$ cat src/rtl/mult_sched_pkg.sv
// Shared constants, FSM state encoding and BCD helper for the
// two-requester shift-add multiplier scheduler.
package mult_sched_pkg;

  localparam int OPW  = 3;
  localparam int PW   = 2 * OPW;
  localparam int NREQ = 2;

  typedef enum logic [1:0] {
    ST_IDLE = 2'd0,
    ST_CALC = 2'd1,
    ST_DONE = 2'd2
  } state_e;

  // Products never exceed 49, so both digits fit in one nibble each.
  function automatic logic [7:0] bcd_split(input logic [PW-1:0] p);
    bcd_split = {4'(p / 6'd10), 4'(p % 6'd10)};
  endfunction

endpackage

$ cat src/rtl/mult_scheduler_if.sv
// Request/result bus of the multiplier scheduler; slave is the scheduler,
// master is whoever issues requests and consumes results.
interface mult_scheduler_if;
  import mult_sched_pkg::*;

  logic [NREQ-1:0]     req_valid;
  logic [NREQ*OPW-1:0] req_a;
  logic [NREQ*OPW-1:0] req_b;
  logic [NREQ-1:0]     req_ready;
  logic                res_valid;
  logic                res_ready;
  logic                res_id;
  logic [PW-1:0]       res_p;
  logic [3:0]          res_tens;
  logic [3:0]          res_ones;
  logic                busy;

  modport slave (
    input  req_valid, req_a, req_b, res_ready,
    output req_ready, res_valid, res_id, res_p, res_tens, res_ones, busy
  );

  modport master (
    output req_valid, req_a, req_b, res_ready,
    input  req_ready, res_valid, res_id, res_p, res_tens, res_ones, busy
  );

endinterface

$ cat src/rtl/mult_seq_core.sv
// Sequential shift-add multiplier: one partial product per clock, three
// clocks per operation; done_o marks the clock whose sum is the product.
module mult_seq_core
  import mult_sched_pkg::*;
(
  input  logic           clk,
  input  logic           rst_n,
  input  logic           start_i,
  input  logic [OPW-1:0] a_i,
  input  logic [OPW-1:0] b_i,
  output logic           done_o,
  output logic [PW-1:0]  prod_o
);

  logic [OPW-1:0] a_q, a_d;
  logic [OPW-1:0] b_q, b_d;
  logic [PW-1:0]  acc_q, acc_d;
  logic [PW-1:0]  sum_s;
  logic [1:0]     cnt_q, cnt_d;
  logic           run_q, run_d;

  // Accumulator plus the partial product selected by the current bit of B
  always_comb begin
    sum_s = acc_q;
    if (b_q[cnt_q]) begin
      sum_s = acc_q + ({{(PW-OPW){1'b0}}, a_q} << cnt_q);
    end else begin
      sum_s = acc_q;
    end
  end

  // Operand capture on start, then iterations 0..2 while running
  always_comb begin
    a_d   = a_q;
    b_d   = b_q;
    acc_d = acc_q;
    cnt_d = cnt_q;
    run_d = run_q;
    if (start_i) begin
      a_d   = a_i;
      b_d   = b_i;
      acc_d = {PW{1'b0}};
      cnt_d = 2'd0;
      run_d = 1'b1;
    end else if (run_q) begin
      acc_d = sum_s;
      if (cnt_q == 2'd2) begin
        cnt_d = 2'd0;
        run_d = 1'b0;
      end else begin
        cnt_d = cnt_q + 2'd1;
      end
    end else begin
      run_d = 1'b0;
    end
  end

  // Core state registers
  always_ff @(posedge clk or negedge rst_n) begin
    if (!rst_n) begin
      a_q   <= {OPW{1'b0}};
      b_q   <= {OPW{1'b0}};
      acc_q <= {PW{1'b0}};
      cnt_q <= 2'd0;
      run_q <= 1'b0;
    end else begin
      a_q   <= a_d;
      b_q   <= b_d;
      acc_q <= acc_d;
      cnt_q <= cnt_d;
      run_q <= run_d;
    end
  end

  assign done_o = run_q && (cnt_q == 2'd2);
  assign prod_o = sum_s;

endmodule

$ cat src/rtl/mult_scheduler.sv
// Round-robin arbiter for two requesters in front of a shared 3x3 shift-add
// multiplier; results are held with their BCD split until consumed.
module mult_scheduler #(
  parameter int OPW = 3,
  parameter int PW  = 6
) (
  input logic             clk,
  input logic             rst_n,
  mult_scheduler_if.slave bus
);
  import mult_sched_pkg::*;

  state_e         state_q, state_d;
  logic           ptr_q, ptr_d;
  logic           cur_id_q, cur_id_d;
  logic           res_id_q, res_id_d;
  logic [PW-1:0]  res_p_q, res_p_d;
  logic [3:0]     res_tens_q, res_tens_d;
  logic [3:0]     res_ones_q, res_ones_d;
  logic           gnt_s;
  logic           hs_s;
  logic [1:0]     req_ready_s;
  logic [OPW-1:0] a_sel_s, b_sel_s;
  logic           core_done_s;
  logic [PW-1:0]  core_prod_s;
  logic [7:0]     bcd_s;

  // Grant selection and operand mux; ready is masked during reset
  always_comb begin
    gnt_s = 1'b0;
    if (bus.req_valid == 2'b11) begin
      gnt_s = ptr_q;
    end else if (bus.req_valid == 2'b10) begin
      gnt_s = 1'b1;
    end else begin
      gnt_s = 1'b0;
    end
    if (gnt_s) begin
      a_sel_s = bus.req_a[2*OPW-1:OPW];
      b_sel_s = bus.req_b[2*OPW-1:OPW];
    end else begin
      a_sel_s = bus.req_a[OPW-1:0];
      b_sel_s = bus.req_b[OPW-1:0];
    end
    hs_s = rst_n && (state_q == ST_IDLE) && bus.req_valid[gnt_s];
    if (hs_s) begin
      req_ready_s = gnt_s ? 2'b10 : 2'b01;
    end else begin
      req_ready_s = 2'b00;
    end
  end

  mult_seq_core u_core (
    .clk     (clk),
    .rst_n   (rst_n),
    .start_i (hs_s),
    .a_i     (a_sel_s),
    .b_i     (b_sel_s),
    .done_o  (core_done_s),
    .prod_o  (core_prod_s)
  );

  assign bcd_s = bcd_split(core_prod_s);

  // FSM next state, pointer update and result register loads
  always_comb begin
    state_d    = state_q;
    ptr_d      = ptr_q;
    cur_id_d   = cur_id_q;
    res_id_d   = res_id_q;
    res_p_d    = res_p_q;
    res_tens_d = res_tens_q;
    res_ones_d = res_ones_q;
    case (state_q)
      ST_IDLE: begin
        if (hs_s) begin
          cur_id_d = gnt_s;
          ptr_d    = ~gnt_s;
          state_d  = ST_CALC;
        end else begin
          state_d  = ST_IDLE;
        end
      end
      ST_CALC: begin
        if (core_done_s) begin
          res_p_d    = core_prod_s;
          res_tens_d = bcd_s[7:4];
          res_ones_d = bcd_s[3:0];
          res_id_d   = cur_id_q;
          state_d    = ST_DONE;
        end else begin
          state_d    = ST_CALC;
        end
      end
      ST_DONE: begin
        if (bus.res_ready) begin
          state_d = ST_IDLE;
        end else begin
          state_d = ST_DONE;
        end
      end
      default: state_d = ST_IDLE;
    endcase
  end

  // Scheduler state and result holding registers
  always_ff @(posedge clk or negedge rst_n) begin
    if (!rst_n) begin
      state_q    <= ST_IDLE;
      ptr_q      <= 1'b0;
      cur_id_q   <= 1'b0;
      res_id_q   <= 1'b0;
      res_p_q    <= {PW{1'b0}};
      res_tens_q <= 4'd0;
      res_ones_q <= 4'd0;
    end else begin
      state_q    <= state_d;
      ptr_q      <= ptr_d;
      cur_id_q   <= cur_id_d;
      res_id_q   <= res_id_d;
      res_p_q    <= res_p_d;
      res_tens_q <= res_tens_d;
      res_ones_q <= res_ones_d;
    end
  end

  assign bus.req_ready = req_ready_s;
  assign bus.res_valid = (state_q == ST_DONE);
  assign bus.busy      = (state_q != ST_IDLE);
  assign bus.res_id    = res_id_q;
  assign bus.res_p     = res_p_q;
  assign bus.res_tens  = res_tens_q;
  assign bus.res_ones  = res_ones_q;

endmodule

$ cat src/flat_wrapper.sv
// flat-port wrapper written by rule: the top's interface ports become plain ports
module mult_scheduler_flat import mult_sched_pkg::*;
#(
  parameter int OPW = 3,
  parameter int PW  = 6
)
  (clk, rst_n, bus_req_valid, bus_req_a, bus_req_b, bus_res_ready, bus_req_ready, bus_res_valid, bus_res_id, bus_res_p, bus_res_tens, bus_res_ones, bus_busy);
  mult_scheduler_if bus_i ();
  input logic clk;
  input logic rst_n;
  input wire logic [$bits(bus_i.req_valid)-1:0] bus_req_valid;
  input wire logic [$bits(bus_i.req_a)-1:0] bus_req_a;
  input wire logic [$bits(bus_i.req_b)-1:0] bus_req_b;
  input wire logic [$bits(bus_i.res_ready)-1:0] bus_res_ready;
  output wire logic [$bits(bus_i.req_ready)-1:0] bus_req_ready;
  output wire logic [$bits(bus_i.res_valid)-1:0] bus_res_valid;
  output wire logic [$bits(bus_i.res_id)-1:0] bus_res_id;
  output wire logic [$bits(bus_i.res_p)-1:0] bus_res_p;
  output wire logic [$bits(bus_i.res_tens)-1:0] bus_res_tens;
  output wire logic [$bits(bus_i.res_ones)-1:0] bus_res_ones;
  output wire logic [$bits(bus_i.busy)-1:0] bus_busy;
  assign bus_i.req_valid = bus_req_valid;
  assign bus_i.req_a = bus_req_a;
  assign bus_i.req_b = bus_req_b;
  assign bus_i.res_ready = bus_res_ready;
  assign bus_req_ready = bus_i.req_ready;
  assign bus_res_valid = bus_i.res_valid;
  assign bus_res_id = bus_i.res_id;
  assign bus_res_p = bus_i.res_p;
  assign bus_res_tens = bus_i.res_tens;
  assign bus_res_ones = bus_i.res_ones;
  assign bus_busy = bus_i.busy;
  mult_scheduler #(.OPW(OPW), .PW(PW)) u_core (.clk(clk), .rst_n(rst_n), .bus(bus_i));
endmodule
$ cat config.mk
export PLATFORM = ihp-sg13g2
export DESIGN_NAME = mult_scheduler_flat
export DESIGN_NICKNAME = d
export VERILOG_FILES = /design/src/rtl/mult_sched_pkg.sv /design/src/rtl/mult_scheduler_if.sv /design/src/rtl/mult_seq_core.sv /design/src/rtl/mult_scheduler.sv /design/src/flat_wrapper.sv
export SDC_FILE = /design/constraint.sdc
export NUM_CORES = 1
export LEC_CHECK = 0
export ABC_AREA = 1
export ABC_CLOCK_PERIOD_IN_PS = 2300
export BUFFER_PORTS_ARGS = -buffer_cell sg13g2_buf_2
export CAP_MARGIN = 10
export CORE_UTILIZATION = 57
export CTS_BUF_LIST = sg13g2_buf_4
export DETAILED_ROUTE_END_ITERATION = 10
export GPL_TIMING_DRIVEN = 0
export MAX_ROUTING_LAYER = Metal4
export PLACE_DENSITY = 0.83
export SKIP_LAST_GASP = 1
export SLEW_MARGIN = 25
export SYNTH_ARGS = -nofsm -noshare
export SYNTH_HDL_FRONTEND = slang
export SYNTH_HIERARCHICAL = 1
export SYNTH_SLANG_ARGS = --single-unit
export TNS_END_PERCENT = 10
$ cat constraint.sdc
create_clock -name clk -period 2.3 [get_ports clk]
set_input_delay 0 -clock clk [delete_from_list [all_inputs] [get_ports clk]]
set_output_delay 0 -clock clk [all_outputs]
set_load 0.02 [all_outputs]
==> impl_metrics.py, run 1 <==
metrics = {
    "floorplanning": {
        "fp.coreArea_um2": 5450,
        "nWellTaps": 0,
        "start_util": 0.612,
        "fp.dieW_um": 111,
        "io-pin-count": 36,
        "die_area_um2": 12400,
        "fp.dieH_um": 111,
        "placementRows": 19,
    },
    "route": {
        "metal4WireLength_um": 79,
        "totalWireLength_um": 5770,
        "drcViolationCount": 0,
        "wl_metal3_um": 2570,
        "avgRoutedWirePerCell_um": 20.7,
        "drt_iter0_drc": 69,
        "viasPerCell": 5.59,
        "num_vias": 1559,
        "first_pass_iters": 4,
        "metal2_length_um": 3120,
        "ant_nets": 0,
    },
    "global_route": {
        "gr-total-overflow": 0,
        "antenna_found_initial": 0,
        "grt_use_total": 0.0984,
        "grt_max_degree": 9,
        "grt_pass1_wl_um": 9650,
        "grt_pass1_vias": 1665,
    },
    "timing": {
        "hold_violations": 0,
        "finalSetupViolations": 0,
        "drv_fanout": 0,
        "relSlewSlack": 0.836,
        "timing.final.crit_share": 0.921,
        "fin_setup_tns_ns": 0,
        "fin_crit_ns": 2.12,
        "maxSlewViolCount": 0,
        "worstMarginPinSlew_ns": 0.411,
        "skew_ns": 0.00436,
        "max_freq_mhz": 472,
    },
    "worst_setup_path": {
        "cpLargestDelayFamily": "simple AND/OR/NAND/NOR gates",
        "cp_common_cell": "nand2_2",
        "critPathCaptureType": "register",
        "worstPathRequired_ns": 2.40,
        "path_class": "register to register",
        "arrival_ns": 2.21,
        "cp_num_buf_inv": 2,
        "crit_slowest_cell": "dfrbpq_2",
        "crit_fanout": 8,
        "start_kind": "register",
        "crit_path_max_incr_delay_ns": 0.22,
    },
    "logic_synthesis": {
        "yosys_register_bits": 32,
        "synthCells": 218,
        "synth.area.top_cells": "dfrbpq_1, mux2_1, nand2_1",
        "synth_warnings": 5,
        "synthFlopType": "dfrbpq_1",
        "synth_cell_types": 26,
        "synth_top_area_share": 0.470,
        "synth_most_common_cell": "dfrbpq_1",
        "yosys-top-cells-count": "dfrbpq_1, nand2_1, inv_1",
        "yosys.area.top_type": "dfrbpq_1",
        "synth_area_per_cell_um2": 15.3,
        "yosysSeqAreaShare": 0.470,
        "syn-num-nets": 235,
        "synthesis.area_um2": 3330,
    },
    "final_layout": {
        "fin_area_um2": 3920,
        "layout.cells.non_filler": 279,
        "drive_gt1_frac": 0.297,
        "nets": 298,
        "diodes": 0,
        "syn_to_final_growth_pct": 17.7,
        "fillCellCount": 278,
    },
    "clock_tree": {
        "h-tree-depth": 3,
        "cts_root_buf": "buf_4",
        "clk_latency_ns": 0.22,
        "cts_sinks": 32,
        "clkTransAtPathRegs_ns": 0.04,
        "clk_path_buf_depth": 2,
        "cts_buffers": 9,
        "cts_tree": "built",
    },
    "power": {
        "vdd_drop_max_uv": 4760,
        "p_per_area_nw_per_um2": 708,
        "p_leak_uw": 0.116,
    },
    "place": {
        "io_buffers": 34,
        "postPlaceCellArea_um2": 3710,
        "routabilityCongestion": 0.645,
        "dp_hpwl_um": 4510,
        "dp_cells": 262,
    },
    "worst_hold_path": {
        "worstHoldPathType": "primary input to register",
    },
    "run_status": {
        "outcome": "complete, no violations",
    },
    "job": {
        "cap_violations": 0,
    },
}
worst register-to-register path, stage by stage, from the launching register on:
cell and delay [ns]:
dfrbpq_2 0.22, inv_4 0.03, buf_2 0.11, nor2_2 0.08
nand2_1 0.06, nand2_1 0.07, xnor2_1 0.13, nand2_2 0.08
nand2_2 0.05, nand2_2 0.05, nand2_2 0.05, nand2_2 0.05
nand2_2 0.04, nand3_1 0.10, and2_2 0.15, nand2_2 0.05
nand2_2 0.05, nand2_2 0.04, nand2_2 0.06, nand2_2 0.04
nand2_2 0.06, nand2_2 0.04, nand3_1 0.11, nand2_2 0.07
nand2_2 0.07, nand2_2 0.05, nand2_2 0.05, a21oi_2 0.05
final timing paths:
kind                                        start  slack (ns)  depth (start not counted)                      to
max                        u_core/u_core/cnt_q[1]        0.18                         27  u_core/bus.res_ones[2]
min                                  bus_req_a[4]        0.06                          3    u_core/u_core/a_q[1]
max reg2reg                u_core/u_core/cnt_q[1]        0.18                         27  u_core/bus.res_ones[2]
min reg2reg                   u_core/bus.res_p[5]        0.29                          2     u_core/bus.res_p[5]
max in group asynchronous                   rst_n        1.65                          4    u_core/u_core/a_q[0]
min in group asynchronous                   rst_n        0.09                          2     u_core/bus.res_p[5]
routing by layer:
layer	vias up	GRT usage	part of all wire
Metal1	859	-	-
Metal2	684	0.179	0.54
Metal3	16	0.112	0.45
Metal4	0	0	0.014
Metal5	-	-	0
cells in the final DEF (no fill, tap or decap), types with 4 or more instances in the layout:
master / n
nor2_2: 4
nand2_1: 30
nand2_2: 20
inv_2: 4
nand3_1: 13
a21oi_1: 12
inv_1: 23
dfrbpq_1: 30
buf_2: 35
buf_1: 19
buf_4: 10
mux2_1: 14
xnor2_1: 6
nor2_1: 16
o21ai_1: 14
area by class of cell:
| type | count | area, um2 | area share |
|---|---|---|---|
| Buffer | 4 | 36.3 | 0.00925 |
| Clock buffer | 9 | 131 | 0.0333 |
| Inverter | 30 | 187 | 0.0476 |
| Multi-Input combinational cell | 151 | 1540 | 0.393 |
| Sequential cell | 32 | 1570 | 0.400 |
| Tie cell | 1 | 7.26 | 0.00185 |
| Timing Repair Buffer | 52 | 450 | 0.115 |
metrics by stage:
step | total power, uW | hold slack (ns) | util | setup WS (ns)
after floorplan | 2140 | 0.0970 | - | 0.421
after global placement | 2400 | 0.191 | 0.669 | 0.246
after detailed placement | 2460 | 0.191 | 0.682 | 0.115
after CTS | 2730 | 0.0510 | 0.709 | 0.0926
after global routing | 2990 | 0.0406 | 0.721 | -0.0142
final | 2780 | 0.0608 | 0.721 | 0.183
flip-flops by register name, summed over array words and instances (netlist names):
signal and count:
u_core/u_core/acc_q 6, u_core/bus.res_p 6, u_core/u_core/b_q 3, u_core/u_core/run_q 1
u_core/u_core/cnt_q 2, u_core/bus.res_ones 3, u_core/bus.res_tens 3, u_core/bus.res_id 1
u_core/ptr_q 1, u_core/cur_id_q 1, u_core/state_q 2, u_core/u_core/a_q 3
timing repair:
item                                   in CTS  in global routing
setup buffers                               0                  7
gates resized for setup                     0                  5
hold buffers                                1                  0
setup endpoints to repair                   0                  4
endpoints found under the hold margin       1                  0
report_power, final:
part | internal [uW] | switching, uW
combinational | 505 | 804
sequential | 1110 | 102
clock | 143 | 121
total | 1750 | 1030
logic make-up after synthesis:
kind of cell / count (synthesis) / synth area share
AOI/OAI and AO/OA: 34 / 0.0990
xor gates and xnor gates: 7 / 0.0305
buffers and inverters: 34 / 0.0670
DFF: 32 / 0.470
muxes: 14 / 0.0762
other: 1 / 0.00218
and+or+nand+nor: 96 / 0.255
No activity file was read; power rests on OpenSTA's default activity.
==> run 2, diff against run 1 <==
--- a/config.mk
+++ b/config.mk
@@ -14,11 +14,10 @@
 export DETAILED_ROUTE_END_ITERATION = 10
 export GPL_TIMING_DRIVEN = 0
 export MAX_ROUTING_LAYER = Metal4
-export PLACE_DENSITY = 0.83
+export PLACE_DENSITY = 0.82
 export SKIP_LAST_GASP = 1
 export SLEW_MARGIN = 25
 export SYNTH_ARGS = -nofsm -noshare
 export SYNTH_HDL_FRONTEND = slang
-export SYNTH_HIERARCHICAL = 1
 export SYNTH_SLANG_ARGS = --single-unit
 export TNS_END_PERCENT = 10
==> impl_metrics.py, run 2 <==
metrics = {
    "final_layout": {
        "fillCellCount": 240,
        "largest_register_ffs": 6,
        "top_register": "u_core.u_core.acc_q",
        "drive_gt1_frac": 0.268,
        "multiInputGateArea_um2": 1530,
        "layout.cells.non_filler": 298,
        "diodes": 0,
        "syn_to_final_growth_pct": 22.3,
        "nets": 317,
        "seq_area_um2": 1570,
        "mostFrequentLayoutCell": "nand2_1",
        "layout_common_cells": "nand2_1, buf_2, dfrbpq_1",
    },
    "floorplanning": {
        "fp.dieH_um": 112,
        "nWellTaps": 0,
        "start_util": 0.614,
        "placementRows": 19,
        "fp.coreArea_um2": 5450,
        "io-pin-count": 36,
        "fp.dieW_um": 112,
        "die_area_um2": 12400,
    },
    "place": {
        "dp_worst_setup_slack_ns": 0.159,
        "io_buffers": 34,
        "dp_cells": 275,
        "routabilityCongestion": 0.606,
        "dp_hpwl_um": 4490,
    },
    "clock_tree": {
        "cts_sinks": 32,
        "cts_tree": "built",
        "cts_buffers": 9,
        "h-tree-depth": 3,
        "clk_path_buf_depth": 2,
        "clkTransAtPathRegs_ns": 0.04,
        "cts_root_buf": "buf_4",
        "clk_latency_ns": 0.22,
    },
    "route": {
        "drt_iter0_drc": 100,
        "drcViolationCount": 0,
        "totalWireLength_um": 6210,
        "first_pass_iters": 4,
        "viasPerCell": 5.58,
        "num_vias": 1664,
        "avgRoutedWirePerCell_um": 20.8,
        "ant_nets": 0,
    },
    "timing": {
        "setup_slack_ns": 0.216,
        "relSlewSlack": 0.866,
        "maxSlewViolCount": 0,
        "skew_ns": 0.00425,
        "grt_setup_unrepaired": "no",
        "worstMarginPinSlew_ns": 0.335,
        "fin_crit_ns": 2.08,
        "fin_setup_tns_ns": 0,
        "max_freq_mhz": 480,
        "timing.final.crit_share": 0.906,
        "finalSetupViolations": 0,
        "drv_fanout": 0,
        "hold_violations": 0,
    },
    "global_route": {
        "gr-total-overflow": 0,
        "grt_pass1_vias": 1770,
        "grt_max_degree": 9,
        "grt_use_total": 0.107,
        "grt_pass1_wl_um": 10500,
        "antenna_found_initial": 0,
    },
    "job": {
        "cap_violations": 0,
    },
    "logic_synthesis": {
        "synth_cell_types": 25,
        "synthCells": 231,
        "yosys-top-cells-count": "nand2_1, dfrbpq_1, inv_1",
        "synth.area.top_cells": "dfrbpq_1, nand2_1, nand2_2",
        "synth_most_common_cell": "nand2_1",
        "synth_area_per_cell_um2": 14.5,
        "yosys.area.top_type": "dfrbpq_1",
        "yosysSeqAreaShare": 0.469,
        "synthesis.area_um2": 3340,
        "syn-num-nets": 248,
        "synth_top_area_share": 0.469,
        "synthFlopType": "dfrbpq_1",
        "yosys_register_bits": 32,
        "synth_warnings": 1,
    },
    "worst_setup_path": {
        "path_class": "register to register",
        "worstPathRequired_ns": 2.40,
        "reg2reg_depth": 23,
        "start_kind": "register",
        "r2r_start": "u_core.u_core.cnt_q[0]",
        "crit_fanout": 8,
        "critPathCaptureType": "register",
        "r2r_slack_ns": 0.22,
        "arrival_ns": 2.18,
        "crit-reg2reg-capture": "u_core.bus.res_ones[2]",
    },
    "power": {
        "p_per_area_nw_per_um2": 677,
        "vdd_drop_max_uv": 10200,
        "p_leak_uw": 0.115,
    },
    "worst_hold_path": {
        "holdPathStages": 3,
        "hold_end": "u_core.u_core.a_q[2]",
        "worstHoldPathType": "primary input to register",
        "hp-start": "bus_req_a[5]",
    },
    "run_status": {
        "outcome": "complete, no violations",
    },
}
## run 2: layout make-up
cell class	instances	share of cell area
repair buffers	58	0.149
plain buffers	6	0.0204
inverters	27	0.0395
clock buffers	9	0.0320
flip-flops and latches	32	0.384
multi-input cells	165	0.373
tie cells	1	0.00178
## run 2: kinds of logic (layout without fill, tap and decap cells)
kind of cell,count (synthesis),in the layout,synth area share
compound gates,36,36,0.108
xor+xnor,6,6,0.0261
buf+inv,33,100,0.0733
flops,32,32,0.469
mux,3,3,0.0163
other cells,1,1,0.00217
simple gates,120,120,0.305
## run 2: stage by stage
stage	utilization	cell area (um2)	total power, uW	hold WS [ns]
global route	0.750	4090	2970	0.000265
global placement	0.670	3650	2370	0.169
detailed placement	0.684	3720	2410	0.171
CTS	0.747	4070	2750	0.0109
finish	0.750	4090	2770	0.0149
floorplan	-	3340	2110	0.0970
## run 2: how the worst max path moves through the flow
| stage | start | to | depth (start not counted) |
|---|---|---|---|
| 6_report | u_core.u_core.cnt_q[0] | u_core.bus.res_ones[2] | 23 |
| 5_1_grt | u_core.u_core.cnt_q[0] | u_core.bus.res_ones[3] | 23 |
| 4_1_cts | u_core.u_core.cnt_q[0] | u_core.bus.res_ones[2] | 24 |
| 3_5_place_dp | u_core.u_core.cnt_q[0] | u_core.bus.res_ones[2] | 24 |
| 3_3_place_gp | u_core.u_core.cnt_q[1] | u_core.bus.res_ones[2] | 22 |
| 2_1_floorplan | u_core.u_core.cnt_q[0] | u_core.bus.res_ones[2] | 23 |
## run 2: power by group
group | switching [uW] | internal [uW]
Sequential | 93.4 | 1100
Clock | 125 | 143
Combinational | 777 | 533
Total | 995 | 1770
## run 2: worst max-delay path: stages (launching register included)
cell and delay (ns):
dfrbpq_1 0.21, buf_16 0.09, buf_2 0.15, inv_8 0.04
nand2_2 0.03, nand2_2 0.06, nand2_2 0.03, nand2_1 0.08
xnor2_1 0.12, nand3_1 0.14, nand2_2 0.06, nand2_2 0.05
nand2_2 0.04, nand3_1 0.07, buf_4 0.10, a21oi_2 0.11
nand2_1 0.10, nand3_1 0.08, nand3_1 0.13, nand2_2 0.06
nand2_2 0.06, nand2_2 0.04, nand2_2 0.05, a21oi_2 0.05
## run 2: per-layer routing
metal	GRT usage	vias to the layer above	wire length, um
Metal1	-	895	-
Metal2	0.197	724	3200
Metal3	0.113	45	2710
Metal4	0.00812	0	300
Metal5	-	-	0
## run 2: what timing repair did
action	4_1_cts	5_1_grt
setup buffers	0	1
gates resized for setup	0	2
hold endpoints to repair	8	0
endpoints found under the setup margin	0	4
hold buffers	13	0
==> run 3, diff against run 2 <==
--- a/config.mk
+++ b/config.mk
@@ -9,12 +9,14 @@
 export ABC_CLOCK_PERIOD_IN_PS = 2300
 export BUFFER_PORTS_ARGS = -buffer_cell sg13g2_buf_2
 export CAP_MARGIN = 10
-export CORE_UTILIZATION = 57
+export CELL_PAD_IN_SITES_DETAIL_PLACEMENT = 0
+export CELL_PAD_IN_SITES_GLOBAL_PLACEMENT = 2
+export CORE_UTILIZATION = 36
 export CTS_BUF_LIST = sg13g2_buf_4
 export DETAILED_ROUTE_END_ITERATION = 10
 export GPL_TIMING_DRIVEN = 0
 export MAX_ROUTING_LAYER = Metal4
-export PLACE_DENSITY = 0.82
+export PLACE_DENSITY_LB_ADDON = 0.1
 export SKIP_LAST_GASP = 1
 export SLEW_MARGIN = 25
 export SYNTH_ARGS = -nofsm -noshare
==> impl_metrics.py, run 3 (synthesis gave the netlist of run 2 again) <==
metrics = {
    "run_status": {
        "outcome": "complete, no violations",
    },
    "timing": {
        "maxSlewViolCount": 0,
        "fin_setup_tns_ns": 0,
        "hold_violations": 0,
        "finalSetupViolations": 0,
        "drv_fanout": 0,
        "relSlewSlack": 0.867,
        "worstMarginPinSlew_ns": 0.334,
        "skew_ns": 0.00521,
        "grt_setup_unrepaired": "no",
        "max_freq_mhz": 487,
        "timing.final.crit_share": 0.894,
        "setup_slack_ns": 0.245,
        "fin_crit_ns": 2.06,
    },
    "job": {
        "cap_violations": 0,
    },
    "global_route": {
        "grt_pass1_vias": 1689,
        "grt_max_degree": 9,
        "gr-usage-metal3": 0.0932,
        "grt_use_total": 0.0765,
        "busiest_layer": "Metal2",
        "gr-total-overflow": 0,
        "grt_util_metal2": 0.131,
        "grt_pass1_wl_um": 10200,
        "metal4_usage": 0,
        "antenna_found_initial": 0,
    },
    "place": {
        "dp_hpwl_um": 4960,
        "routabilityCongestion": 0.597,
        "io_buffers": 34,
        "dp_worst_setup_slack_ns": 0.108,
    },
    "floorplanning": {
        "fp.dieH_um": 131,
        "start_util": 0.368,
        "nWellTaps": 0,
        "fp.coreArea_um2": 9070,
        "die_area_um2": 17300,
        "io-pin-count": 36,
        "fp.dieW_um": 131,
        "placementRows": 25,
    },
    "clock_tree": {
        "clk_path_buf_depth": 2,
        "cts_root_buf": "buf_4",
        "clk_latency_ns": 0.22,
        "clkTransAtPathRegs_ns": 0.04,
        "cts_sinks": 32,
        "cts_tree": "built",
        "h-tree-depth": 3,
        "cts_buffers": 9,
    },
    "worst_setup_path": {
        "critPathCaptureType": "register",
        "crit_fanout": 8,
        "crit_path_max_incr_delay_ns": 0.22,
        "path_class": "register to register",
        "crit_chain": "buf_16 -> buf_4 -> inv_8 -> nand2_2 -> nand2_2 -> nand2_2 -> nand2_1 -> xnor2_1 -> nand3_1 -> nand2_2 -> nand2_2 -> nand2_2 -> nand3_1 -> a21oi_2 -> nand2_1 -> nand3_1 -> nand3_1 -> nand2_2 -> nand2_2 -> nand2_2 -> nand2_2 -> a21oi_2",
        "cpLargestDelayFamily": "simple AND/OR/NAND/NOR gates",
        "worstPathRequired_ns": 2.40,
        "start_kind": "register",
        "cp_common_cell": "nand2_2",
        "arrival_ns": 2.16,
        "crit_slowest_cell": "dfrbpq_1",
        "cp_num_buf_inv": 3,
    },
    "route": {
        "ant_nets": 0,
        "num_vias": 1569,
        "avgRoutedWirePerCell_um": 21.2,
        "drt_iter0_drc": 53,
        "totalWireLength_um": 6280,
        "viasPerCell": 5.28,
        "first_pass_iters": 4,
        "drcViolationCount": 0,
    },
    "power": {
        "p_leak_uw": 0.329,
        "vdd_drop_max_uv": 7250,
        "p_per_area_nw_per_um2": 676,
    },
    "final_layout": {
        "top_register": "u_core.u_core.acc_q",
        "largest_register_ffs": 6,
        "mostFrequentLayoutCell": "nand2_1",
        "nets": 316,
        "diodes": 0,
        "fillCellCount": 594,
        "syn_to_final_growth_pct": 22.0,
        "drive_gt1_frac": 0.266,
        "layout_common_cells": "nand2_1, buf_2, dfrbpq_1",
    },
    "worst_hold_path": {
        "worstHoldPathType": "primary input to async pin",
    },
}
[run 3: area by class of cell]
| type | count | area [um2] | area share |
|---|---|---|---|
| flip-flops and latches | 32 | 1570 | 0.385 |
| repair buffers | 57 | 601 | 0.147 |
| plain buffers | 6 | 83.5 | 0.0205 |
| multi-input cells | 165 | 1530 | 0.374 |
| clock buffers | 9 | 131 | 0.0320 |
| inverters | 27 | 161 | 0.0396 |
| tie cells | 1 | 7.26 | 0.00178 |
[run 3: worst paths after layout]
path | cells after the start | slack, ns | end | from
setup / recovery | 22 | 0.24 | u_core.bus.res_ones[2] | u_core.u_core.cnt_q[0]
hold / removal | 2 | 0.16 | u_core.u_core.a_q[1] | rst_n
setup reg to reg | 22 | 0.24 | u_core.bus.res_ones[2] | u_core.u_core.cnt_q[0]
hold reg to reg | 2 | 0.30 | u_core.cur_id_q | u_core.cur_id_q
max in group asynchronous | 3 | 1.83 | u_core.bus.res_p[5] | rst_n
min in group clk | 5 | 0.17 | u_core.cur_id_q | bus_req_valid[1]
[run 3: per-stage QoR]
step	total power [uW]	cell area, um2	hold slack, ns	utilization	cells
detailed placement	2440	3720	0.173	0.410	275
CTS	2780	4070	0.166	0.448	297
global route	2980	4080	0.172	0.449	297
finish	2760	4080	0.158	0.449	297
floorplan	2110	3340	0.0970	-	231
global placement	2420	3650	0.175	0.402	265
[run 3: timing repair]
item | 4_1_cts | 5_1_grt
resized for setup | 0 | 3
setup endpoints to repair | 0 | 4
hold endpoints to repair | 7 | 0
hold buffers | 13 | 0
setup buffers | 0 | 0
[run 3: layer usage]
metal | vias to the layer above | wire length (um)
Metal4 | 0 | 53
Metal3 | 6 | 3100
Metal5 | - | 0
Metal1 | 890 | -
Metal2 | 673 | 3130
[run 3: power by group]
part / internal (uW) / switching (uW) / total [uW]
logic: 542 / 761 / 1300
registers: 1100 / 89.1 / 1190
clock network: 143 / 126 / 269
